## config.mk

```make
export PLATFORM = ihp-sg13g2
export DESIGN_NAME = rx_mac
export DESIGN_NICKNAME = d
export VERILOG_FILES = /design/src/rtl/eth_pkg.sv /design/src/rtl/rx_mac.sv
export SDC_FILE = /design/constraint.sdc
export NUM_CORES = 1
export LEC_CHECK = 0
export ABC_AREA = 1
export BUFFER_PORTS_ARGS = -buffer_cell sg13g2_buf_2
export CAP_MARGIN = 20
export CORE_MARGIN = 20
export CORE_UTILIZATION = 30
export CTS_CLUSTER_SIZE = 5
export DETAILED_ROUTE_END_ITERATION = 10
export GPL_ROUTABILITY_DRIVEN = 0
export PLACE_DENSITY = 0.5
export SLEW_MARGIN = 20
export SYNTH_ARGS = -nofsm -noshare
export SYNTH_HDL_FRONTEND = slang
export SYNTH_SLANG_ARGS = --single-unit
```

## constraint.sdc

```tcl
create_clock -name clk -period 1.9 [get_ports clk]
set_input_delay 0.095 -clock clk [delete_from_list [all_inputs] [get_ports clk]]
set_output_delay 0.095 -clock clk [all_outputs]
set_load 0.01 [all_outputs]
```

## src/rtl/eth_pkg.sv

```systemverilog
// Shared Ethernet MAC definitions: framing constants, CRC32 step and RX state encoding.
package eth_pkg;

  localparam logic [7:0]  ETH_PRE       = 8'h55;
  localparam logic [7:0]  ETH_SFD       = 8'hD5;
  localparam logic [31:0] CRC_POLY      = 32'hEDB88320;
  localparam logic [31:0] CRC_RESIDUE   = 32'hDEBB20E3;
  localparam int          ETH_MIN_FRAME = 64;
  localparam int          ETH_MAX_FRAME = 1518;

  typedef enum logic [2:0] {
    RX_IDLE,
    RX_PREAMBLE,
    RX_DATA,
    RX_EOF,
    RX_DROP
  } rx_state_t;

  // Reflected CRC32, one byte, LSB first; no final inversion.
  function automatic logic [31:0] crc32_byte(input logic [31:0] crc, input logic [7:0] data);
    logic [31:0] c;
    c = crc;
    for (int unsigned i = 0; i < 8; i++) begin
      c = (c[0] ^ data[i]) ? ((c >> 1) ^ CRC_POLY) : (c >> 1);
    end
    return c;
  endfunction

endpackage

```

## src/rtl/rx_mac.sv

```systemverilog
// Receive MAC: preamble/SFD detect, 5-byte delay line to strip FCS, CRC32 and length check,
// byte-wide AXI-Stream output with the frame verdict on tuser of the final beat.
module rx_mac
  import eth_pkg::*;
#(
  parameter int DATA_WIDTH = 8,
  parameter int MIN_FRAME  = ETH_MIN_FRAME,
  parameter int MAX_FRAME  = ETH_MAX_FRAME
) (
  input  logic                  clk,
  input  logic                  reset_n,
  input  logic [DATA_WIDTH-1:0] rgmii_mac_rx_data,
  input  logic                  rgmii_mac_rx_dv,
  input  logic                  rgmii_mac_rx_er,
  input  logic                  rgmii_mac_rx_rdy,
  input  logic                  mii_select,
  output logic [DATA_WIDTH-1:0] m_rx_axis_tdata,
  output logic                  m_rx_axis_tvalid,
  output logic                  m_rx_axis_tlast,
  output logic                  m_rx_axis_tuser,
  output logic                  stat_crc_err
);

  rx_state_t             state;
  logic                  dv_q;
  logic                  phase;
  logic [3:0]            nib_lo;
  logic [DATA_WIDTH-1:0] dl [5];
  logic [2:0]            dl_cnt;
  logic [2:0]            pre_cnt;
  logic [31:0]           crc;
  logic [13:0]           count;
  logic                  er_seen;

  logic                  byte_stb;
  logic [DATA_WIDTH-1:0] rx_byte;
  logic                  crc_bad;
  logic                  bad_len;

  always_comb begin
    byte_stb = rgmii_mac_rx_rdy && rgmii_mac_rx_dv && (!mii_select || (dv_q && phase));
    rx_byte  = mii_select ? {rgmii_mac_rx_data[3:0], nib_lo} : rgmii_mac_rx_data;
    crc_bad  = (crc != CRC_RESIDUE);
    bad_len  = (count < 14'(MIN_FRAME)) || (count > 14'(MAX_FRAME));
  end

  // Nibble assembler: a dv rise (or dv low) forces the next nibble to be the low half.
  always_ff @(posedge clk) begin
    if (!reset_n) begin
      dv_q   <= 1'b0;
      phase  <= 1'b0;
      nib_lo <= '0;
    end else if (rgmii_mac_rx_rdy) begin
      dv_q <= rgmii_mac_rx_dv;
      if (!rgmii_mac_rx_dv) begin
        phase <= 1'b0;
      end else if (!dv_q || !phase) begin
        nib_lo <= rgmii_mac_rx_data[3:0];
        phase  <= 1'b1;
      end else begin
        phase <= 1'b0;
      end
    end
  end

  always_ff @(posedge clk) begin
    if (!reset_n) begin
      state            <= RX_IDLE;
      pre_cnt          <= '0;
      dl_cnt           <= '0;
      crc              <= '1;
      count            <= '0;
      er_seen          <= 1'b0;
      m_rx_axis_tdata  <= '0;
      m_rx_axis_tvalid <= 1'b0;
      m_rx_axis_tlast  <= 1'b0;
      m_rx_axis_tuser  <= 1'b0;
      stat_crc_err     <= 1'b0;
      for (int unsigned i = 0; i < 5; i++) dl[i] <= '0;
    end else begin
      m_rx_axis_tvalid <= 1'b0;
      m_rx_axis_tlast  <= 1'b0;
      m_rx_axis_tuser  <= 1'b0;
      stat_crc_err     <= 1'b0;
      case (state)
        RX_IDLE: begin
          if (rgmii_mac_rx_rdy && rgmii_mac_rx_dv) begin
            state   <= RX_PREAMBLE;
            pre_cnt <= '0;
          end
        end
        RX_PREAMBLE: begin
          if (rgmii_mac_rx_rdy && !rgmii_mac_rx_dv) begin
            state <= RX_IDLE;
          end else if (byte_stb) begin
            if (rx_byte == ETH_SFD)
              state <= RX_DATA;
            else if (rx_byte == ETH_PRE && pre_cnt != 3'd7)
              pre_cnt <= pre_cnt + 3'd1;
            else
              state <= RX_DROP;
          end
        end
        RX_DATA: begin
          if (rgmii_mac_rx_rdy && !rgmii_mac_rx_dv) begin
            // Verdict is issued on the dv-fall edge so the last byte leaves one cycle after dv drops.
            state <= RX_EOF;
            if (count >= 14'd5) begin
              m_rx_axis_tvalid <= 1'b1;
              m_rx_axis_tlast  <= 1'b1;
              m_rx_axis_tdata  <= dl[4];
              m_rx_axis_tuser  <= crc_bad | er_seen | bad_len;
              stat_crc_err     <= crc_bad;
            end
          end else if (rgmii_mac_rx_rdy) begin
            if (rgmii_mac_rx_er) er_seen <= 1'b1;
            if (byte_stb) begin
              dl[0] <= rx_byte;
              for (int unsigned i = 1; i < 5; i++) dl[i] <= dl[i-1];
              crc <= crc32_byte(crc, rx_byte);
              if (count != '1) count <= count + 14'd1;
              if (dl_cnt == 3'd5) begin
                m_rx_axis_tvalid <= 1'b1;
                m_rx_axis_tdata  <= dl[4];
              end else begin
                dl_cnt <= dl_cnt + 3'd1;
              end
            end
          end
        end
        RX_EOF: begin
          dl_cnt  <= '0;
          count   <= '0;
          crc     <= '1;
          er_seen <= 1'b0;
          pre_cnt <= '0;
          state   <= (rgmii_mac_rx_rdy && rgmii_mac_rx_dv) ? RX_PREAMBLE : RX_IDLE;
        end
        RX_DROP: begin
          if (rgmii_mac_rx_rdy && !rgmii_mac_rx_dv) state <= RX_IDLE;
        end
        default: state <= RX_IDLE;
      endcase
    end
  end

endmodule
```

==> impl_metrics.yaml, run 1 <==
setup_path:
  criticalPathCategory: "reg2reg"
  cp-end-kind: "flop"
  slowest_stage: "dfrbpq_1"
  path_max_fanout: 8
  r2r_setup_slack_ns: 0.24
  critical_path.cell_chain: "nand2_2 -> inv_1 -> nand3_1 -> nor2b_2 -> nand2_2 -> nor3_1 -> nand2_1 -> nor2b_2 -> nand2_1 -> nand2_1 -> nand2_2 -> buf_2 -> a22oi_1"
  arrival_ns: 1.90
  crit_path_start_kind: "flop"
  max_stage_delay_ns: 0.21
  cp.required_ns: 2.14
timing:
  skew_ns: 0.008808
  fmax_mhz: 603.4
  finalCriticalPeriod_ns: 1.657
  fin_crit_sh_pct: 87.23
  fin_setup_tns_ns: 0
  rsz0062_at_grt: "false"
  hold_viol: 0
  worst_pin_slew_ns: 0.4564
  relSlewSlack_pct: 81.80
  drv_fanout: 1
  slew_violations: 0
  setup_violations: 0
logic_synthesis:
  synth.most_common_cell: "nand2_1"
  yosys.area.top_type: "dfrbpq_1"
  synthDistinctLibCells: 30
  synth_top_area_share_pct: 50.26
  synth_ff_type: "dfrbpq_1"
  yosys-top-cells-count: "147 x nand2_1, 114 x dfrbpq_1, 107 x inv_1"
  avgSynthCellArea_um2: 14.60
  synthesis.area_um2: 11110
  synth_cells: 761
  synth_seq_cells: 114
  synth_area_leaders: "dfrbpq_1 50%, nand2_1 9.6%, o21ai_1 8.6%, a21oi_1 7.0%, inv_1 5.2%"
  ys_seq_area_share_pct: 50.26
  yosys_warnings: 1
route:
  drt_wl_total_um: 20920
  initialDrtViolationCount: 210
  num_vias: 5215
  via_per_inst: 5.210
  drcViolationCount: 0
  first_pass_iters: 4
  postRouteAntennaNets: 0
  wl_per_cell_um: 20.90
power_and_ir_drop:
  p_int_w: 0.005871
  finalPower_w: 0.007184
  peakVddDrop_v: 0.008905
  p_per_area_nw_per_um2: 511.6
  p_leak_nw: 1452
  power_switching_w: 0.001312
  power_frac_seq_pct: 44.6
  p_sw_share_pct: 18.26
  p_clk_share_pct: 48.9
  comb_power_share_pct: 6.5
grt:
  grt_max_degree: 17
  grt_use_total_pct: 5.319
  grt.overflow.total: 0
  grt_pass1_wl_um: 33580
  antenna_found_initial: 0
  grt_pass1_vias: 5405
floorplanning:
  std_cell_rows: 50
  core_area_um2: 36290
  die_area_um2: 54030
  nWellTaps: 0
  die_h_um: 232.5
  io_pins: 26
  die_w_um: 232.5
  start_util_pct: 30.62
clock_tree:
  cts_buffers: 49
  cts_tree: "done"
  htree_levels: 5
  clk_latency_ns: 0.37
  clock_sinks: 114
  root_buffer: "buf_8"
  cts_buffer_depth: 3
  cts.repair.resized: 0
  clkTransAtPathRegs_ns: 0.02
final_layout:
  fillCellCount: 2382
  nets: 1003
  num_antenna_cells: 0
  drive_above_1_share_pct: 9.690
  area_growth_pct: 26.39
placement:
  post-dp-hpwl_um: 15840
  port_buffers: 25
job:
  drv_cap: 0
outcome:
  violations: "fanout limit"
  outcome: "complete, but fails checks"
worst_hold_path:
  hold_class: "in2reg"
## registers in the layout, indices dropped and copies added, names as in the netlist
register	cells
nib_lo	4
phase	1
dl	40
m_rx_axis_tlast	1
m_rx_axis_tvalid	1
pre_cnt	3
m_rx_axis_tuser	1
state	3
dl_cnt	3
er_seen	1
crc	32
count	14
m_rx_axis_tdata	8
stat_crc_err	1
dv_q	1
## path summary, 6_finish.rpt
| kind | startpoint | to | cells past startpoint |
|---|---|---|---|
| setup / recovery | count[1] | count[7] | 13 |
| hold / removal | rgmii_mac_rx_dv | dv_q | 3 |
| setup reg to reg | count[1] | count[7] | 13 |
| hold reg to reg | dl[0][19] | dl[0][27] | 2 |
## per-stage QoR
| step | hold slack [ns] | cells | instance area [µm²] | utilization [%] | worst slack [ns] |
|---|---|---|---|---|---|
| floorplan | 0.2065 | 874 | 11930 | - | 0.4804 |
| global placement | 0.2736 | 927 | 12290 | 33.88 | 0.1641 |
| detailed placement | 0.2747 | 927 | 12290 | 33.88 | 0.1485 |
| CTS | 0.001159 | 1000 | 14040 | 38.68 | 0.2039 |
| global route | 0.01578 | 1001 | 14040 | 38.70 | 0.01617 |
| finish | 0.02131 | 1001 | 14040 | 38.70 | 0.2427 |
## power by group through the flow
stage / logic [W] / clock network (W) / registers (W)
after CTS: 0.000465 / 0.00355 / 0.00320
after detailed placement: 0.000449 / 0 / 0.00323
after floorplan: 0.000350 / 0 / 0.00322
after global routing: 0.000532 / 0.00369 / 0.00320
after global placement: 0.000448 / 0 / 0.00323
final: 0.000470 / 0.00351 / 0.00320
## worst max-delay path: cells and delay by family (launching register included)
family / cells / cell delay (ns)
and+or+nand+nor: 10 / 1.02
DFF: 1 / 0.21
AOI/OAI and AO/OA: 1 / 0.09
buffers and inverters: 2 / 0.19
## cell usage in the layout, fill, tap and decap left out, types with 13 or more instances in the layout
master    netlist  routed
dfrbpq_1      114     114
inv_1         107     121
tiehi           1     114
nor2_1         30      30
nand2b_1       13      13
buf_16          2      16
o21ai_1       105     105
buf_8           1      34
xnor2_1        35      35
buf_2           5      34
nor3_1         14      14
nand2_1       147     147
a21oi_1        86      86
buf_1          22      49
nand3_1        28      28
## layer usage
layer   up-vias  GRT usage (%)  wire (µm)  share of wire, %
Metal1     2917              -          -                 -
Metal2     2242          12.75      11190                53
Metal3       56          8.919       9354                45
Metal4        0              0        380               1.8
Metal5        -              0          0                 0
## kinds of logic after synthesis
kind of cell	count (synthesis)	share of synthesized area [%]
simple gates	265	19.25
other cells	1	0.06532
compound gates	199	16.43
flops	114	50.26
xor+xnor	44	5.748
buf+inv	138	8.246
## timing repair
action                                 in CTS  in global routing
hold buffers                               10                  0
endpoints found under the hold margin       8                  0
setup endpoints to repair                   0                  3
setup buffers                               0                  1
## cell type report
cell class | count | area (µm²) | area share (%)
Sequential cell | 114 | 5585 | 39.77
Multi-Input combinational cell | 508 | 4603 | 32.78
Clock buffer | 49 | 1504 | 10.71
Timing Repair Buffer | 95 | 865.5 | 6.163
Tie cell | 114 | 827.4 | 5.891
Inverter | 107 | 582.4 | 4.147
Clock inverter | 14 | 76.20 | 0.5426
(Power assumes the default switching activity.)
==> inputs of run 2 (changes only) <==
- CELL_PAD_IN_SITES_DETAIL_PLACEMENT: not set -> 1
- CELL_PAD_IN_SITES_GLOBAL_PLACEMENT: not set -> 1
- CTS_BUF_LIST: not set -> sg13g2_buf_4
- PLACE_DENSITY: 0.5 -> 0.61
- clock period: 1.9 -> 1.35 ns (I/O delays scaled with it)
==> run 2 against run 1 <==
Against the previous run: the flow finishes with violations (fanout limit, setup timing); core utilization grew 1.8 points; total power grew 8.3%; non-clock buffer count grew 121; via count grew 8.1%; worst setup slack lost 0.31 ns; final area grew 4.5%; worst hold slack gained 0.056 ns; first-iteration DRC count shrank 24%; critical endpoint is now crc[21]; register-to-register slack lost 0.31 ns; sequential share of layout area shrank 1.6 points.
==> impl_metrics.yaml, run 2 (synthesized netlist as in run 1, its figures left out) <==
timing:
  setup_violations: 5
  drv_fanout: 1
  skew_ns: 0.01476
  fmax_mhz: 707.6
  hold_viol: 0
  worst_pin_slew_ns: 0.2650
  slew_violations: 0
  relSlewSlack_pct: 89.43
  finalCriticalPeriod_ns: 1.413
  layout_setup_ws_ns: -0.06328
  rsz0062_at_grt: "true"
  fin_hold_ws_ns: 0.07707
  fin_crit_sh_pct: 104.7
  fin_setup_tns_ns: -0.1685
route:
  route.metal4.wl_um: 294
  wl_metal3_um: 10130
  initialDrtViolationCount: 159
  postRouteAntennaNets: 0
  num_vias: 5635
  drcViolationCount: 0
  first_pass_iters: 4
  drt_wl_total_um: 23940
  wl_per_cell_um: 21.34
  via_per_inst: 5.022
  drt-metal2-wl_um: 13520
power_and_ir_drop:
  p_per_area_nw_per_um2: 530.2
  p_sw_share_pct: 20.00
  peakVddDrop_v: 0.009998
  comb_power_share_pct: 11.9
  finalPower_w: 0.007782
  p_clk_share_pct: 30.2
  power_switching_w: 0.001556
  p_leak_nw: 1312
  p_int_w: 0.006225
  power_frac_seq_pct: 57.8
grt:
  grt_pass1_wl_um: 37660
  grt_max_degree: 17
  grt.overflow.total: 0
  antenna_found_initial: 0
  grt_use_total_pct: 5.916
  grt_pass1_vias: 6057
setup_path:
  cp_common_cell: "xnor2_1"
  crit_path_start_kind: "flop"
  max_stage_delay_ns: 0.20
  cp-end-kind: "flop"
  criticalPathCategory: "reg2reg"
  arrival_ns: 1.68
  cp.required_ns: 1.62
  slowest_stage: "dfrbpq_2"
  path_max_fanout: 5
  critical_path.cell_chain: "nand2_2 -> o21ai_1 -> xnor2_1 -> xnor2_1 -> buf_2 -> buf_1 -> xnor2_1 -> nand2b_1 -> nand3_1 -> nand2_1 -> nand2_2"
final_layout:
  largest_reg_flops: 40
  design_area_um2: 14680
  num_antenna_cells: 0
  top_register: "dl"
  final_common_cell: "buf_1"
  area_growth_pct: 32.10
  fillCellCount: 2683
  multi_input_comb_area_um2: 4855
  top_regs: "dl: 40 flops, crc: 32 flops, count: 14 flops"
  fin_util_pct: 40.45
  ff_latch_area_um2: 5596
  final_cell_mix: "126 x buf_1, 116 x nand2_1, 114 x tiehi"
  nets: 1124
  drive_above_1_share_pct: 19.16
floorplanning:
  die_area_um2: 54030
  nWellTaps: 0
  start_util_pct: 30.62
  core_area_um2: 36290
  die_w_um: 232.5
  die_h_um: 232.5
  std_cell_rows: 50
  io_pins: 26
placement:
  post-dp-hpwl_um: 17910
  port_buffers: 25
  placed_area_um2: 13060
clock_tree:
  cts_buffer_depth: 3
  root_buffer: "buf_4"
  clkTransAtPathRegs_ns: 0.04
  htree_levels: 5
  cts_buffers: 49
  clk_latency_ns: 0.39
  cts_tree: "done"
  clock_sinks: 114
job:
  drv_cap: 0
worst_hold_path:
  hold_class: "in2reg"
outcome:
  violations: "fanout limit, setup timing"
  outcome: "complete, but fails checks"
-- run 2: changes by cell type in the layout (fill, tap and decap cells not counted), sizes merged --
cell,change
buf,+123
dlygate4sd3,-2
-- run 2: power by group through the flow --
stage	Sequential, W	Clock [W]	Combinational (W)
floorplan	0.00454	0	0.000496
global placement	0.00454	0	0.000744
detailed placement	0.00454	0	0.000760
CTS	0.00450	0.00241	0.000821
global route	0.00450	0.00260	0.00104
finish	0.00450	0.00235	0.000930
-- run 2: cell type report --
cell class	instances	area share (%)
inverter	107	4.091
multi-input combinational	508	33.08
timing repair buffer	216	13.71
clock inverter	14	0.5192
tie	114	5.637
sequential	114	38.12
clock buffer	49	4.845
-- run 2: through the flow --
step	instances	worst slack [ns]
after global routing	1122	-0.1619
after global placement	1012	-0.2546
after floorplan	874	-0.03484
after detailed placement	1012	-0.2268
final	1122	-0.06328
after CTS	1096	-0.006658
-- run 2: routing by layer --
layer / GRT usage (%) / up-vias / share of wire (%)
Metal1: - / 3159 / -
Metal3: 9.466 / 42 / 42
Metal4: 0 / 0 / 1.2
Metal2: 14.76 / 2434 / 56
Metal5: 0 / - / 0
-- run 2: final timing paths --
kind,slack [ns],startpoint,endpoint,depth (start not counted)
max,-0.06,nib_lo[1],crc[21],11
max reg2reg,-0.06,nib_lo[1],crc[21],11
min,0.08,rgmii_mac_rx_data[3],nib_lo[3],5
min reg2reg,0.28,m_rx_axis_tdata[2],m_rx_axis_tdata[2],2
-- run 2: what timing repair did --
| action | CTS | global route |
|---|---|---|
| setup buffers | 14 | 32 |
| endpoints found under the setup margin | 46 | 99 |
| endpoints found under the hold margin | 12 | 0 |
| hold buffers | 8 | 0 |
| gates resized for setup | 21 | 80 |
| pin swaps | 18 | 52 |
-- run 2: critical path: cells and delay by family, from the launching register on --
| family | cells | cell delay, ns |
|---|---|---|
| xor gates and xnor gates | 3 | 0.47 |
| and+or+nand+nor | 5 | 0.32 |
| buffers and inverters | 2 | 0.21 |
| DFF | 1 | 0.20 |
| AOI/OAI and AO/OA | 1 | 0.09 |
==> inputs of run 3 (changes only) <==
- PLACE_DENSITY: 0.61 -> 0.59
- clock period: 1.35 -> 1.7 ns (I/O delays scaled with it)
==> run 3 against run 2 <==
Against the previous run: the run ends with fanout limit unresolved; final area is 8.3% lower; maximum frequency is 7.4% lower; largest power group unchanged; sequential power is 21% lower; highest routed layer unchanged; wire length is 4.8% lower; via count is 5.6% lower; sequential share of layout area is 3.4 points higher; first-iteration DRC count is 2.5% higher.
==> impl_metrics.yaml, run 3 (synthesized netlist as in run 1, its figures left out) <==
final_layout:
  nets: 1020
  fillCellCount: 2679
  final_cells: 1018
  design_area_um2: 13450
  final_cell_mix: "146 x nand2_1, 121 x inv_1, 114 x dfrbpq_1, 114 x tiehi, 105 x o21ai_1"
  final_common_cell: "nand2_1"
  num_antenna_cells: 0
  drive_above_1_share_pct: 10.71
  top_register: "dl"
  top_regs: "dl: 40 flops, crc: 32 flops, count: 14 flops"
  largest_reg_flops: 40
  area_growth_pct: 21.08
grt:
  grt_pass1_wl_um: 36540
  grt.overflow.total: 0
  antenna_found_initial: 0
  grt_use_total_pct: 5.764
  grt_pass1_vias: 5810
  grt_max_degree: 17
outcome:
  outcome: "complete, but fails checks"
  violations: "fanout limit"
worst_hold_path:
  hold_class: "in2reg"
placement:
  placed_area_um2: 12430
  dp_slack_ns: -0.01825
  port_buffers: 25
  post-dp-hpwl_um: 17430
  dp.cells: 937
route:
  first_pass_iters: 4
  route.metal4.wl_um: 112
  num_vias: 5318
  via_per_inst: 5.224
  wl_per_cell_um: 22.39
  initialDrtViolationCount: 163
  drt-metal2-wl_um: 12120
  drt_wl_total_um: 22790
  postRouteAntennaNets: 0
  wl_metal3_um: 10560
  drcViolationCount: 0
timing:
  relSlewSlack_pct: 87.20
  setup_violations: 0
  slew_violations: 0
  fin_crit_sh_pct: 89.75
  fmax_mhz: 655.4
  drv_fanout: 1
  finalCriticalPeriod_ns: 1.526
  hold_viol: 0
  skew_ns: 0.01065
  worst_pin_slew_ns: 0.3209
  rsz0062_at_grt: "false"
  layout_setup_ws_ns: 0.1742
floorplanning:
  std_cell_rows: 50
  start_util_pct: 30.62
  die_area_um2: 54030
  die_h_um: 232.5
  nWellTaps: 0
  core_area_um2: 36290
  die_w_um: 232.5
  io_pins: 26
setup_path:
  arrival_ns: 1.78
  r2r-end: "count[7]"
  criticalPathCategory: "reg2reg"
  path_max_fanout: 8
  cp_common_cell: "nand2_2"
  crit_path_start: "count[1]"
  cp.required_ns: 1.96
  cp-end-kind: "flop"
  critical_path.cell_chain: "nand2_2 -> inv_1 -> nand3_1 -> nor2b_2 -> nand2_2 -> nor3_2 -> nand2_2 -> nor2b_2 -> nand2_1 -> nand2_1 -> nand2_2 -> buf_2 -> a22oi_1"
  crit_path_start_kind: "flop"
  worstSetupEndpoint: "count[7]"
  r2r_cells: 13
  slowest_stage: "dfrbpq_1"
  worstReg2RegStart: "count[1]"
  r2r_setup_slack_ns: 0.17
  max_stage_delay_ns: 0.22
clock_tree:
  clkTransAtPathRegs_ns: 0.04
  cts_buffers: 49
  cts_tree: "done"
  htree_levels: 5
  cts_buffer_depth: 3
  clk_latency_ns: 0.38
  clock_sinks: 114
  root_buffer: "buf_4"
power_and_ir_drop:
  finalPower_w: 0.006008
  p_leak_nw: 1386
  p_per_area_nw_per_um2: 446.6
  peakVddDrop_v: 0.009860
job:
  drv_cap: 0
## run 3: layer usage
metal	up-vias	global-route usage (%)	share of wire [%]
Metal1	2951	-	-
Metal2	2346	13.51	53
Metal3	21	9.906	46
Metal4	0	0	0.49
Metal5	-	0	0
## run 3: how the worst min path moves through the flow
| stage | depth (start not counted) | startpoint | end |
|---|---|---|---|
| 2_1_floorplan | 2 | rgmii_mac_rx_er | er_seen |
| 3_3_place_gp | 2 | dl[0][5] | dl[0][13] |
| 3_5_place_dp | 2 | dl[0][19] | dl[0][27] |
| 4_1_cts | 6 | rgmii_mac_rx_data[5] | dl[0][5] |
| 5_1_grt | 6 | rgmii_mac_rx_data[5] | dl[0][5] |
| 6_report | 6 | rgmii_mac_rx_data[5] | dl[0][5] |
## run 3: stage by stage
stage,TNS (ns),util [%],hold slack [ns]
after global placement,-0.02544,34.26,0.2732
after detailed placement,-0.02947,34.26,0.2780
after global routing,0,37.08,0.07844
after floorplan,0,-,0.1965
final,0,37.08,0.1012
after CTS,0,36.86,0.08823
## run 3: worst max-delay path: cells and delay by family (launching register included)
family                 cells  cell delay [ns]
DFF                        1             0.22
buffers and inverters      2             0.18
AOI/OAI and AO/OA          1             0.09
and+or+nand+nor           10             0.92
## run 3: layout make-up
type	count	area, µm²	area share (%)
clock buffers	49	711.2	5.287
clock inverters	14	76.20	0.5664
repair buffers	112	1051	7.809
multi-input cells	508	4621	34.35
tie cells	114	827.4	6.150
inverters	107	582.4	4.329
flip-flops and latches	114	5585	41.51
## run 3: report_power, final
group          internal [W]  switching (W)
Combinational      0.000205       0.000358
Sequential          0.00356      0.0000152
Clock               0.00107       0.000800
Total               0.00483        0.00117
## run 3: timing repair
| item | in CTS | in global routing |
|---|---|---|
| cloned | 0 | 0 |
| setup endpoints to repair | 8 | 15 |
| setup buffers | 0 | 9 |
| pin swaps | 0 | 3 |
| hold buffers | 9 | 0 |
| endpoints found under the hold margin | 14 | 0 |
| resized for setup | 1 | 2 |
